===== src/rtl/lockout_timer.sv =====
// Brute-force guard: counts consecutive failed password attempts and, once the
// limit is hit, holds the lock asleep for a fixed number of seconds.
module lockout_timer #(
    parameter int CLK_HZ    = 50_000_000,
    parameter int MAX_FAILS = 3,
    parameter int LOCKOUT_S = 10
) (
    input  logic       clk,
    input  logic       reset_n,
    input  logic       invalid_pw,
    input  logic       correct_pw,
    output logic       sleep,
    output logic       end_sleep,
    output logic [3:0] attempts_left,
    output logic [3:0] secs_left
);

    localparam int              PW        = (CLK_HZ > 1) ? $clog2(CLK_HZ) : 1;
    localparam logic [PW-1:0]   PRESC_MAX = PW'(CLK_HZ - 1);
    localparam logic [3:0]      FAILS_MAX = 4'(MAX_FAILS);
    localparam logic [3:0]      SECS_INIT = 4'(LOCKOUT_S);

    typedef enum logic [1:0] {
        ARMED  = 2'b00,
        LOCKED = 2'b01
    } state_t;

    state_t        state, state_nxt;
    logic [3:0]    fail_cnt, fail_nxt;
    logic [3:0]    sec_cnt, sec_nxt;
    logic [PW-1:0] presc, presc_nxt;
    logic          invalid_q, correct_q;
    logic          invalid_edge, correct_edge;
    logic          end_sleep_nxt;

    assign invalid_edge = invalid_pw & ~invalid_q;
    assign correct_edge = correct_pw & ~correct_q;

    // NOTE: every signal gets a default before the case so no path leaves it
    // unassigned; otherwise synthesis infers a latch to hold the old value.
    always_comb begin
        state_nxt = state;
        fail_nxt  = fail_cnt;
        sec_nxt   = sec_cnt;
        presc_nxt = presc;

        case (state)
            ARMED: begin
                presc_nxt = '0;
                sec_nxt   = 4'd0;
                if (correct_edge) begin
                    fail_nxt = 4'd0;
                end else if (invalid_edge) begin
                    if (fail_cnt == FAILS_MAX - 4'd1) begin
                        state_nxt = LOCKED;
                        fail_nxt  = FAILS_MAX;
                        sec_nxt   = SECS_INIT;
                    end else begin
                        fail_nxt = fail_cnt + 4'd1;
                    end
                end
            end

            LOCKED: begin
                if (presc == PRESC_MAX) begin
                    presc_nxt = '0;
                    // A zero count can only come from corruption; release too.
                    if (sec_cnt <= 4'd1) begin
                        state_nxt = ARMED;
                        fail_nxt  = 4'd0;
                        sec_nxt   = 4'd0;
                    end else begin
                        sec_nxt = sec_cnt - 4'd1;
                    end
                end else begin
                    presc_nxt = presc + PW'(1);
                end
            end

            default: begin
                state_nxt = ARMED;
                fail_nxt  = 4'd0;
                sec_nxt   = 4'd0;
                presc_nxt = '0;
            end
        endcase
    end

    // end_sleep is registered, so it is raised for the cycle that will be the
    // final lockout cycle, looking at the values about to be loaded.
    assign end_sleep_nxt = (state_nxt == LOCKED) && (presc_nxt == PRESC_MAX) &&
                           (sec_nxt == 4'd1);

    // NOTE: sequential state uses non-blocking assignments so every register
    // samples the pre-edge values, independent of statement order.
    always_ff @(posedge clk or negedge reset_n) begin
        if (!reset_n) begin
            state         <= ARMED;
            fail_cnt      <= 4'd0;
            sec_cnt       <= 4'd0;
            presc         <= '0;
            invalid_q     <= 1'b0;
            correct_q     <= 1'b0;
            sleep         <= 1'b0;
            end_sleep     <= 1'b0;
            attempts_left <= FAILS_MAX;
            secs_left     <= 4'd0;
        end else begin
            state         <= state_nxt;
            fail_cnt      <= fail_nxt;
            sec_cnt       <= sec_nxt;
            presc         <= presc_nxt;
            invalid_q     <= invalid_pw;
            correct_q     <= correct_pw;
            sleep         <= (state_nxt == LOCKED);
            end_sleep     <= end_sleep_nxt;
            attempts_left <= FAILS_MAX - fail_nxt;
            secs_left     <= sec_nxt;
        end
    end

endmodule


===== config.mk =====
export PLATFORM = asap7
export DESIGN_NAME = lockout_timer
export DESIGN_NICKNAME = d
export VERILOG_FILES = /design/src/rtl/lockout_timer.sv
export SDC_FILE = /design/constraint.sdc
export NUM_CORES = 1
export LEC_CHECK = 0
export ABC_AREA = 1
export BUFFER_PORTS_ARGS = -buffer_cell BUFx4_ASAP7_75t_R
export CAP_MARGIN = 10
export CORE_MARGIN = 2
export CORE_UTILIZATION = 30
export CORNER = TC
export DETAILED_ROUTE_END_ITERATION = 10
export PLACE_DENSITY = 0.45
export SYNTH_ARGS = -nofsm -noshare
export SYNTH_HDL_FRONTEND = slang
export SYNTH_SLANG_ARGS = --single-unit

===== constraint.sdc =====
# times in ps, capacitances in fF
create_clock -name clk -period 435 [get_ports clk]
set_input_delay 87 -clock clk [delete_from_list [all_inputs] [get_ports clk]]
set_output_delay 87 -clock clk [all_outputs]
set_load 5 [all_outputs]

==> metrics.md, run 1 <==
| Metric | Value |
|---|---|
| Status | `finished clean` |
| Cts bufs inserted | `5` |
| CP arrival | `396 ps` |
| Crit. End Element | `flop` |
| DIE HEIGHT | `15.8 microns` |
| Min Tclk post-route | `351 ps` |
| Worst Tran Pin Value | `106 ps` |
| # nets final | `381` |
| Die extent in x | `15.8 microns` |
| Crit path cell chain | `INVx1 -> NAND2x1 -> NOR2x1 -> NAND2x1 -> NOR2x1 -> AOI21x1 -> BUFx3 -> NAND3x1 -> NOR2x1 -> NAND2x1 -> NOR2x1 -> NAND2x2 -> NOR2x2` |
| Setup total negative slack | `0 ps` |
| I/O pin count | `14` |
| M4 WL post-DR | `45 microns` |
| Commonest cells after routing, fill and taps aside | `NOR2x1 (55), INVx1 (52), NAND2x1 (48)` |
| H-tree Lvls | `2` |
| WL M2 | `323 microns` |
| PostCTS Resize Cnt | `0` |
| # setup viols final | `0` |
| First-pass GRT wire length | `1250 microns` |
| Avg Vias per Cell | `5.50` |
| Maximum clock frequency | `2850 MHz` |
| Detailed Place HPWL | `617 microns` |
| Yosys reg bits | `41` |
| ANT cells | `0` |
| Top Family by Delay on Critical Path | `simple AND/OR/NAND/NOR gates` |
| Synth Warn # | `1` |
| FP Rows | `42` |
| WP data required | `480 ps` |
| Hold Path Origin | `invalid_pw` |
| RD Place Congestion | `0.525` |
| Post-Layout Cell Count | `462` |
| CTS clock-pin slew for the worst setup and hold paths | `26 ps` |
| FF-to-FF Start | `presc[17]` |
| Crit-path max cell delay | `91 ps` |
| Iter 0 DRT Violations | `42` |
| Clk sink count | `41` |
| PortBufs | `13` |
| Final core occ | `0.360` |
| Max-slew violations | `0` |
| Final period util | `0.807` |
| PwrDens | `3230 nW/um^2` |
| DP Worst Slack | `86.7 ps` |
| Die area | `249 sq um` |
| Clock Latency Late Sink | `59 ps` |
| Critical path peak fanout | `9` |
| Post-route ant nets | `0` |
| Worst min path class | `in2reg` |
| Share of layout cells above drive strength 1 | `0.190` |
| Critical path depth | `13` |
| Async set-or-reset flop fraction in the synthesized netlist | `1.00` |
| Syn Area/Cell | `0.130 sq um` |
| Hold depth | `1` |
| Pre-antenna DRT Iters | `2` |
| Via count | `2,542` |
| Starting density of the core | `0.314` |
| Slowest-stage cell, CP | `DFFASRHQNx1` |
| Final Hold Viols | `0` |
| Synth-to-layout area growth | `14.6%` |
| RSZ-0062 raised after global routing | `false` |
| Per-cell routed wire length | `1.67 microns` |
| WL final | `771 microns` |
| Final WS setup | `84.0 ps` |
| Most frequent CP cell | `NOR2x1` |
| DRC errors left | `0` |
| Synth Instances | `320` |
| Worst Reg-to-Reg Cells | `13` |
| Crit path launch type | `flop` |
| DR WL M3 | `388 microns` |
| Worst Path Buf+Inv | `2` |
| Distinct cells, synth | `30` |
| Vias in the first global route | `2,469` |
| Leakage | `36.1 nW` |
| Max Cap Violations | `0` |
| Relative slew slack | `0.668` |
| Final Skew | `3.72 ps` |
| Setup bufs post-CTS | `0` |
| Post-Place Cells | `454` |
| CTS max path bufs | `2` |
| Sequential element share of the synthesized area | `0.374` |
| Critical setup path kind | `reg2reg` |
| Most common cell after layout, fill and taps aside | `NOR2x1` |
| Cts hold-fix bufs | `0` |
| GRT overflow | `0` |
| Worst vdd ir | `0.00123 V` |
| Setup crit start | `presc[17]` |
| Post-synth top flop | `DFFASRHQNx1` |
| Core ar. | `132 sq um` |
| Total GRT Usage | `0.0404` |
| Largest net degree at the start of global routing | `42` |
| Root Driver | `BUFx4` |
| Syn Std Cell Area | `41.5 sq um` |
| WHS | `34.1 ps` |
| TritonCTS clock tree | `done` |
==> state kept, by name, indices dropped and copies added (netlist names) <==
signal	count
attempts_left	3
correct_q	1
end_sleep	1
fail_cnt	4
invalid_q	1
presc	26
sec_cnt	4
sleep	1
==> synthesized netlist by cell type, types with 2 or more instances <==
cell type     n  area [sq um]
AND3x1        9         0.787
INVx2         4         0.233
OAI21x1      15          1.75
AOI21x1      15          1.75
BUFx6f        3         0.437
AND2x4        2         0.292
NOR2x1       55          4.81
AND2x2       18          1.57
OA21x2        2         0.204
OR2x2         2         0.175
NOR3x1        9          1.44
AO21x1        9         0.787
OR3x1         2         0.175
NOR2x2        9          1.31
NAND3x1       8          1.28
XOR2x2        2         0.321
DFFASRHQNx1  41          15.5
INVx1        52          2.27
NAND2x2       5         0.729
NAND2x1      48          4.20
==> worst reg2reg max path: stages (launching register included) <==
cell and delay [ps]:
DFFASRHQNx1 91, INVx1 21, NAND2x1 15, NOR2x1 16, NAND2x1 17, NOR2x1 25, AOI21x1 26, BUFx3 40
NAND3x1 19, NOR2x1 15, NAND2x1 12, NOR2x1 18, NAND2x2 12, NOR2x2 9
==> power breakdown <==
group	internal (mW)	leakage, nW	switching (mW)
clock	0.0411	1.31	0.0392
combinational	0.000887	28.5	0.00515
sequential	0.0673	6.32	0.000104
==> routing by layer <==
metal / up-vias / global-route usage / part of all wire
M7: - / 0 / 0
M6: 0 / 0 / 0
M5: 0 / 0.0100 / 0.017
M4: 15 / 0.0170 / 0.058
M3: 66 / 0.0806 / 0.50
M2: 1420 / 0.0888 / 0.42
M1: 1041 / - / -
==> through the flow <==
step / instance area (sq um) / power [mW]
after floorplan: 43.3 / 0.0726
after global placement: 46.6 / 0.0757
after detailed placement: 46.6 / 0.0757
after CTS: 47.6 / 0.157
after global routing: 47.6 / 0.161
final: 47.6 / 0.154
==> kinds of logic after synthesis <==
group | share of synthesized area
other | 0.00105
buffers and inverters | 0.0776
AO/OA/AOI/OAI | 0.111
flip-flops | 0.374
AND/OR/NAND/NOR | 0.421
XOR/XNOR | 0.0158
==> final cells by class <==
class	count	area (sq um)
Tie cell	41	1.79
Clock buffer	7	0.919
Fill cell	681	84.7
Inverter	56	2.51
Tap cell	84	2.45
Sequential cell	41	15.5
Multi-Input combinational cell	216	22.7
Clock inverter	1	0.0875
Timing Repair Buffer	16	1.59
==> path summary, 6_finish.rpt <==
path	endpoint	slack (ps)
worst max-delay path	end_sleep	84
worst min-delay path	invalid_q	34
worst max register to register	end_sleep	84
worst min register to register	presc[5]	71
max in group asynchronous	attempts_left[0]	336
min in group asynchronous	presc[17]	43
(Power assumes the default switching activity.)
==> run 2, diff against run 1 <==
- PLACE_DENSITY: 0.45 -> 0.47
- clock period: 435 -> 290 ps (I/O delays scaled with it)
==> run 2 against run 1 <==
Net effect: the flow now finishes with violations (setup timing); via count increased by 11%; global-route usage increased by 0.11 points; combinational power increased by 50%.
==> metrics.md, run 2 (synthesized netlist as in run 1, its figures left out) <==
| Metric | Value |
|---|---|
| Core ar. | `132 sq um (unchanged)` |
| Die area | `249 sq um (unchanged)` |
| # setup viols final | `3 (+3)` |
| CTS clock-pin slew for the worst setup and hold paths | `25 ps (about the same)` |
| DR top layer | `M5` |
| FF-to-FF End | `end_sleep` |
| Final WS setup | `-28.4 ps (-112 ps)` |
| Most common cell after layout, fill and taps aside | `BUFx3` |
| I/O pin count | `14 (unchanged)` |
| Final core occ | `0.408 (+0.0482)` |
| Commonest cells after routing, fill and taps aside | `BUFx3 (68), NOR2x1 (54), INVx1 (49)` |
| Pre-antenna DRT Iters | `2 (unchanged)` |
| Slowest-stage cell, CP | `DFFASRHQNx1` |
| Maximum clock frequency | `3140 MHz (+10%)` |
| CTS max path bufs | `2 (unchanged)` |
| WHS | `7.05 ps (-27.1 ps)` |
| Hold Path Origin | `invalid_pw` |
| GRT overflow | `0 (unchanged)` |
| WL M2 | `351 microns (+8.7%)` |
| Status | `finished with violations` |
| Crit path cell chain | `NOR2x1 -> NAND2x1 -> NOR3x1 -> XOR2x2 -> NOR2x2 -> NAND2x1 -> NOR2x1 -> NAND2x1 -> NOR2x1 -> NAND2x2 -> NOR2x2` |
| Vias in the first global route | `2,726 (+10%)` |
| Critical path peak fanout | `5 (-4)` |
| FP Rows | `42 (unchanged)` |
| FF-to-FF Start | `presc[10]` |
| Hold worst-path end | `invalid_q` |
| Final Skew | `3.52 ps (-0.199 ps)` |
| Synth-to-layout area growth | `30.0%` |
| Avg Vias per Cell | `5.30 (-3.7%)` |
| PwrDens | `3960 nW/um^2 (+23%)` |
| Cts bufs inserted | `5 (unchanged)` |
| Total GRT Usage | `0.0416 (+0.00111)` |
| Crit. End Element | `flop` |
| Crit-path max cell delay | `84 ps (-7 ps)` |
| Max Cap Violations | `0 (unchanged)` |
| Via count | `2,814 (+11%)` |
| PortBufs | `13 (unchanged)` |
| Leakage | `51.3 nW (+42%)` |
| Register with the most flip-flops | `presc` |
| Hold depth | `1 (unchanged)` |
| Worst Reg-to-Reg Cells | `11 (-2)` |
| Clk sink count | `41 (unchanged)` |
| CP arrival | `372 ps (-24 ps)` |
| WP data required | `343 ps (-137 ps)` |
| # nets final | `450 (+18%)` |
| Max reg flops | `26 (unchanged)` |
| H-tree Lvls | `2 (unchanged)` |
| Crit path launch type | `flop` |
| RD Place Congestion | `0.548 (+4.3%)` |
| Relative slew slack | `0.664 (-0.00382)` |
| Failing checks | `setup timing` |
| Share of layout cells above drive strength 1 | `0.327 (+0.136)` |
| Iter 0 DRT Violations | `33 (-21%)` |
| TritonCTS clock tree | `done` |
| First-pass GRT wire length | `1300 microns (+3.9%)` |
| Worst Path Buf+Inv | `0 (-2)` |
| Top Family by Delay on Critical Path | `simple AND/OR/NAND/NOR gates` |
| Post-route ant nets | `0 (unchanged)` |
| Detailed Place HPWL | `646 microns (+4.7%)` |
| WL final | `800 microns (+3.8%)` |
| Die extent in x | `15.8 microns (unchanged)` |
| Starting density of the core | `0.314 (unchanged)` |
| RSZ-0062 raised after global routing | `true` |
| M4 WL post-DR | `38 microns (-16%)` |
| Largest net degree at the start of global routing | `42 (unchanged)` |
| Clock Latency Late Sink | `58 ps (about the same)` |
| Min Tclk post-route | `318 ps (-32.6 ps)` |
| DRC errors left | `0 (unchanged)` |
| Final Hold Viols | `0 (unchanged)` |
| Max-slew violations | `0 (unchanged)` |
| Final period util | `1.10 (+0.291)` |
| ANT cells | `0 (unchanged)` |
| Critical setup path kind | `reg2reg` |
| FF-to-FF setup slack | `-28 ps (-112 ps)` |
| Per-cell routed wire length | `1.51 microns (-9.7%)` |
| Top flop regs | `presc x26, fail_cnt x4, sec_cnt x4` |
| Worst vdd ir | `0.00151 V (+22%)` |
| Worst min path class | `in2reg` |
| Root Driver | `BUFx4` |
| DIE HEIGHT | `15.8 microns (unchanged)` |
| Worst Tran Pin Value | `107 ps (+1.22 ps)` |
| DR WL M3 | `398 microns (+2.6%)` |
| Number of fill cells | `711 (+4.4%)` |
-- run 2: cell types whose count changed in the layout (fill, tap and decap cells not counted), moves of 2 or more --
cell    delta
BUFx10     -2
BUFx3     +65
BUFx6f     +4
INVx1      -3
INVx2      +3
-- run 2: area by class of cell --
cell class / count / area, sq um / area share
Multi-Input combinational cell: 216 / 23.0 / 0.425
Sequential cell: 41 / 15.5 / 0.288
Timing Repair Buffer: 85 / 7.86 / 0.146
Inverter: 56 / 2.55 / 0.0473
Tap cell: 84 / 2.45 / 0.0454
Tie cell: 41 / 1.79 / 0.0332
Clock buffer: 7 / 0.758 / 0.0140
Clock inverter: 1 / 0.0729 / 0.00135
-- run 2: worst register-to-register path: cells and delay by family (launching register included) --
kind             cells  stage delay (ps)
AND/OR/NAND/NOR     10              183
flip-flops           1               84
XOR/XNOR             1               47
-- run 2: metrics by stage --
| step | cell area [sq um] | total power, mW | cells | TNS, ps | setup slack (ps) |
|---|---|---|---|---|---|
| after floorplan | 43.3 | 0.109 | 360 | -48.0 | -17.5 |
| after global placement | 51.9 | 0.114 | 513 | -77.2 | -29.2 |
| after detailed placement | 51.9 | 0.114 | 513 | -85.3 | -30.6 |
| after CTS | 53.5 | 0.218 | 528 | -45.9 | -29.1 |
| after global routing | 54.0 | 0.225 | 531 | -121 | -40.6 |
| final | 54.0 | 0.214 | 531 | -36.6 | -28.4 |
-- run 2: worst max-delay path by stage --
stage,start,endpoint,cells past startpoint
2_1_floorplan,presc[0],end_sleep,12
3_3_place_gp,presc[5],end_sleep,12
3_5_place_dp,presc[5],end_sleep,12
5_1_grt,presc[9],end_sleep,12
6_report,presc[10],end_sleep,11
4_1_cts,presc[9],end_sleep,11
-- run 2: timing repair --
| action | in CTS | in global routing |
|---|---|---|
| hold buffers | 0 | 0 |
| pin swaps | 10 | 7 |
| endpoints found under the hold margin | 0 | 0 |
| gates resized for setup | 3 | 4 |
| setup endpoints to repair | 7 | 10 |
| setup buffers | 7 | 3 |
-- run 2: report_power, final --
group	leakage (nW)	internal [mW]	switching, mW
registers	6.32	0.101	0.000156
logic	44.0	0.00133	0.00771
clock network	0.981	0.0475	0.0561
total	51.3	0.150	0.0640
-- run 2: per-layer routing --
metal  global-route usage  up-vias
M1                      -     1178
M2                 0.0916     1561
M3                 0.0840       62
M4                 0.0164       13
M5                0.00937        0
M6                      0        0
M7                      0        -
==> run 3, diff against run 2 <==
- BUFFER_PORTS_ARGS: -buffer_cell BUFx4_ASAP7_75t_R -> default
- CTS_CLUSTER_DIAMETER: default -> 40
- DONT_BUFFER_PORTS: default -> 1
- MAX_ROUTING_LAYER: default -> M5
- PLACE_DENSITY: 0.47 -> 0.46
==> run 3 against run 2 <==
Net effect: the flow still finishes with violations (setup timing); power up 0.95%; global-route usage up 1.3 points; utilization down 0.28 points; via count down 0.82%; sequential power about the same.
==> metrics.md, run 3 (synthesized netlist as in run 1, its figures left out) <==
| Metric | Value |
|---|---|
| # nets final | `446 (-0.89%)` |
| Post-route ant nets | `0 (unchanged)` |
| Pre-antenna DRT Iters | `2 (unchanged)` |
| RD Place Congestion | `0.598 (+9.2%)` |
| Worst min path class | `in2reg` |
| CTS max path bufs | `2 (unchanged)` |
| Commonest cells after routing, fill and taps aside | `BUFx3 (72), NOR2x1 (54), INVx1 (49)` |
| Total power | `216 uW (+0.95%)` |
| Via count | `2,791 (-0.82%)` |
| PwrDens | `4030 nW/um^2 (+1.6%)` |
| Crit path cell chain | `NOR2x2 -> NAND2x2 -> BUFx6f -> NOR2x2 -> AND2x4 -> AOI21x1 -> NOR2x1 -> NAND2x1 -> NOR2x1 -> NAND2x1 -> NOR2x1 -> NAND2x2 -> NOR2x2` |
| Worst vdd ir | `0.00168 V (+12%)` |
| Max Cap Violations | `0 (unchanged)` |
| Synth-to-layout area growth | `29.1%` |
| Slowest-stage cell, CP | `DFFASRHQNx1` |
| First-pass GRT wire length | `1300 microns (-0.15%)` |
| Final Hold Viols | `0 (unchanged)` |
| Final Skew | `3.92 ps (+0.403 ps)` |
| Clk sink count | `41 (unchanged)` |
| H-tree Lvls | `2 (unchanged)` |
| Post-Layout Cell Count | `527 (-0.75%)` |
| Final period util | `1.08 (-0.0156)` |
| Leakage | `49.9 nW (-2.7%)` |
| Top flop regs | `presc x26, fail_cnt x4, sec_cnt x4` |
| Worst Tran Pin Value | `196 ps (+88.7 ps)` |
| Post-Place Cells | `507 (-1.2%)` |
| I/O pin count | `14 (unchanged)` |
| Maximum clock frequency | `3190 MHz (+1.4%)` |
| Core ar. | `132 sq um (unchanged)` |
| Status | `finished with violations` |
| CTS clock-pin slew for the worst setup and hold paths | `28 ps (+3 ps)` |
| Root Driver | `BUFx4` |
| Total GRT Usage | `0.0549 (+0.0133)` |
| Crit-path max cell delay | `72 ps (-12 ps)` |
| Crit. End Element | `flop` |
| Cts bufs inserted | `5 (unchanged)` |
| Clock Latency Late Sink | `61 ps (+3 ps)` |
| Vias in the first global route | `2,667 (-2.2%)` |
| Max-slew violations | `0 (unchanged)` |
| Starting density of the core | `0.314 (unchanged)` |
| Largest net degree at the start of global routing | `42 (unchanged)` |
| GRT overflow | `0 (unchanged)` |
| Critical setup path kind | `reg2reg` |
| Per-cell routed wire length | `1.53 microns (+1.8%)` |
| CP arrival | `370 ps (-2 ps)` |
| Register with the most flip-flops | `presc` |
| Detailed Place HPWL | `644 microns (-0.26%)` |
| Min Tclk post-route | `314 ps (-4.53 ps)` |
| DRC errors left | `0 (unchanged)` |
| Iter 0 DRT Violations | `53 (+61%)` |
| Share of layout cells above drive strength 1 | `0.327 (+0.000692)` |
| Failing checks | `setup timing` |
| DIE HEIGHT | `15.8 microns (unchanged)` |
| PortBufs | `0 (-13)` |
| WP data required | `346 ps (+3 ps)` |
| Max reg flops | `26 (unchanged)` |
| Crit path launch type | `flop` |
| RSZ-0062 raised after global routing | `true` |
| WL final | `808 microns (+1.0%)` |
| Avg Vias per Cell | `5.30 (about the same)` |
| Critical path peak fanout | `5 (unchanged)` |
| TritonCTS clock tree | `done` |
| Relative slew slack | `0.387 (-0.277)` |
| ANT cells | `0 (unchanged)` |
| # setup viols final | `2 (-1)` |
| Die extent in x | `15.8 microns (unchanged)` |
| Most common cell after layout, fill and taps aside | `BUFx3` |
| Final WS setup | `-23.8 ps (+4.53 ps)` |
| FP Rows | `42 (unchanged)` |
| Die area | `249 sq um (unchanged)` |
==> run 3: cell types whose count changed in the layout (fill, tap and decap cells not counted) <==
cell | previous run | this run
NOR3x1 | 9 | 8
BUFx2 | 1 | 5
NAND2x2 | 5 | 7
INVx6 | 0 | 2
INVx3 | 1 | 0
BUFx8 | 1 | 0
INVx4 | 0 | 1
BUFx3 | 68 | 72
NAND2x1 | 48 | 46
NOR3x2 | 1 | 2
BUFx4 | 18 | 5
==> run 3: timing repair <==
item	CTS	global route
endpoints found under the setup margin	7	10
pin swaps	16	10
hold buffers	5	0
endpoints found under the hold margin	43	0
resized for setup	8	1
setup buffers	2	5
==> run 3: power breakdown <==
group          leakage, nW  switching (mW)  internal (mW)
Clock                 1.01          0.0679         0.0380
Combinational         42.6         0.00765        0.00125
Sequential            6.32        0.000155          0.101
Total                 49.9          0.0757          0.140
==> run 3: area by class of cell <==
type	count	area, sq um
Clock buffer	5	0.510
Timing Repair Buffer	81	7.25
Tap cell	84	2.45
Sequential cell	41	15.5
Inverter	56	2.55
Fill cell	708	78.6
Tie cell	41	1.79
Clock inverter	3	0.321
Multi-Input combinational cell	216	23.2
==> run 3: path summary, 6_finish.rpt <==
kind / start / endpoint / slack, ps / cells after the start
max: presc[2] / end_sleep / -24 / 13
min in group asynchronous: reset_n / presc[18] / 28 / 1
min: invalid_pw / invalid_q / 11 / 2
max reg2reg: presc[2] / end_sleep / -24 / 13
min reg2reg: presc[25] / presc[25] / 79 / 2
max in group asynchronous: reset_n / attempts_left[0] / 172 / 1
==> run 3: through the flow <==
step                       util  hold WS (ps)  setup slack, ps  area [sq um]  TNS (ps)
after floorplan               -          31.3            -17.5          43.3     -48.0
after global placement    0.388          38.1            -37.2          51.3     -77.3
after detailed placement  0.388          38.1            -33.8          51.3     -76.7
after CTS                 0.401          8.32            -27.0          53.1     -46.9
after global routing      0.405          5.68            -39.5          53.6      -106
final                     0.405          10.9            -23.8          53.6     -25.3
==> run 3: critical path: cells and delay by family (launching register included) <==
family / cells / cell delay (ps)
simple gates: 11 / 194
flops: 1 / 72
buf+inv: 1 / 26
compound gates: 1 / 14
==> run 3: per-layer routing <==
metal  vias up  routed length [microns]  global-route usage
M1        1169                        -                   -
M2        1545                      348              0.0934
M3          62                      399              0.0832
M4          15                       40              0.0137
M5           0                       20              0.0146
M6           0                        0                   -
M7           -                        0                   -
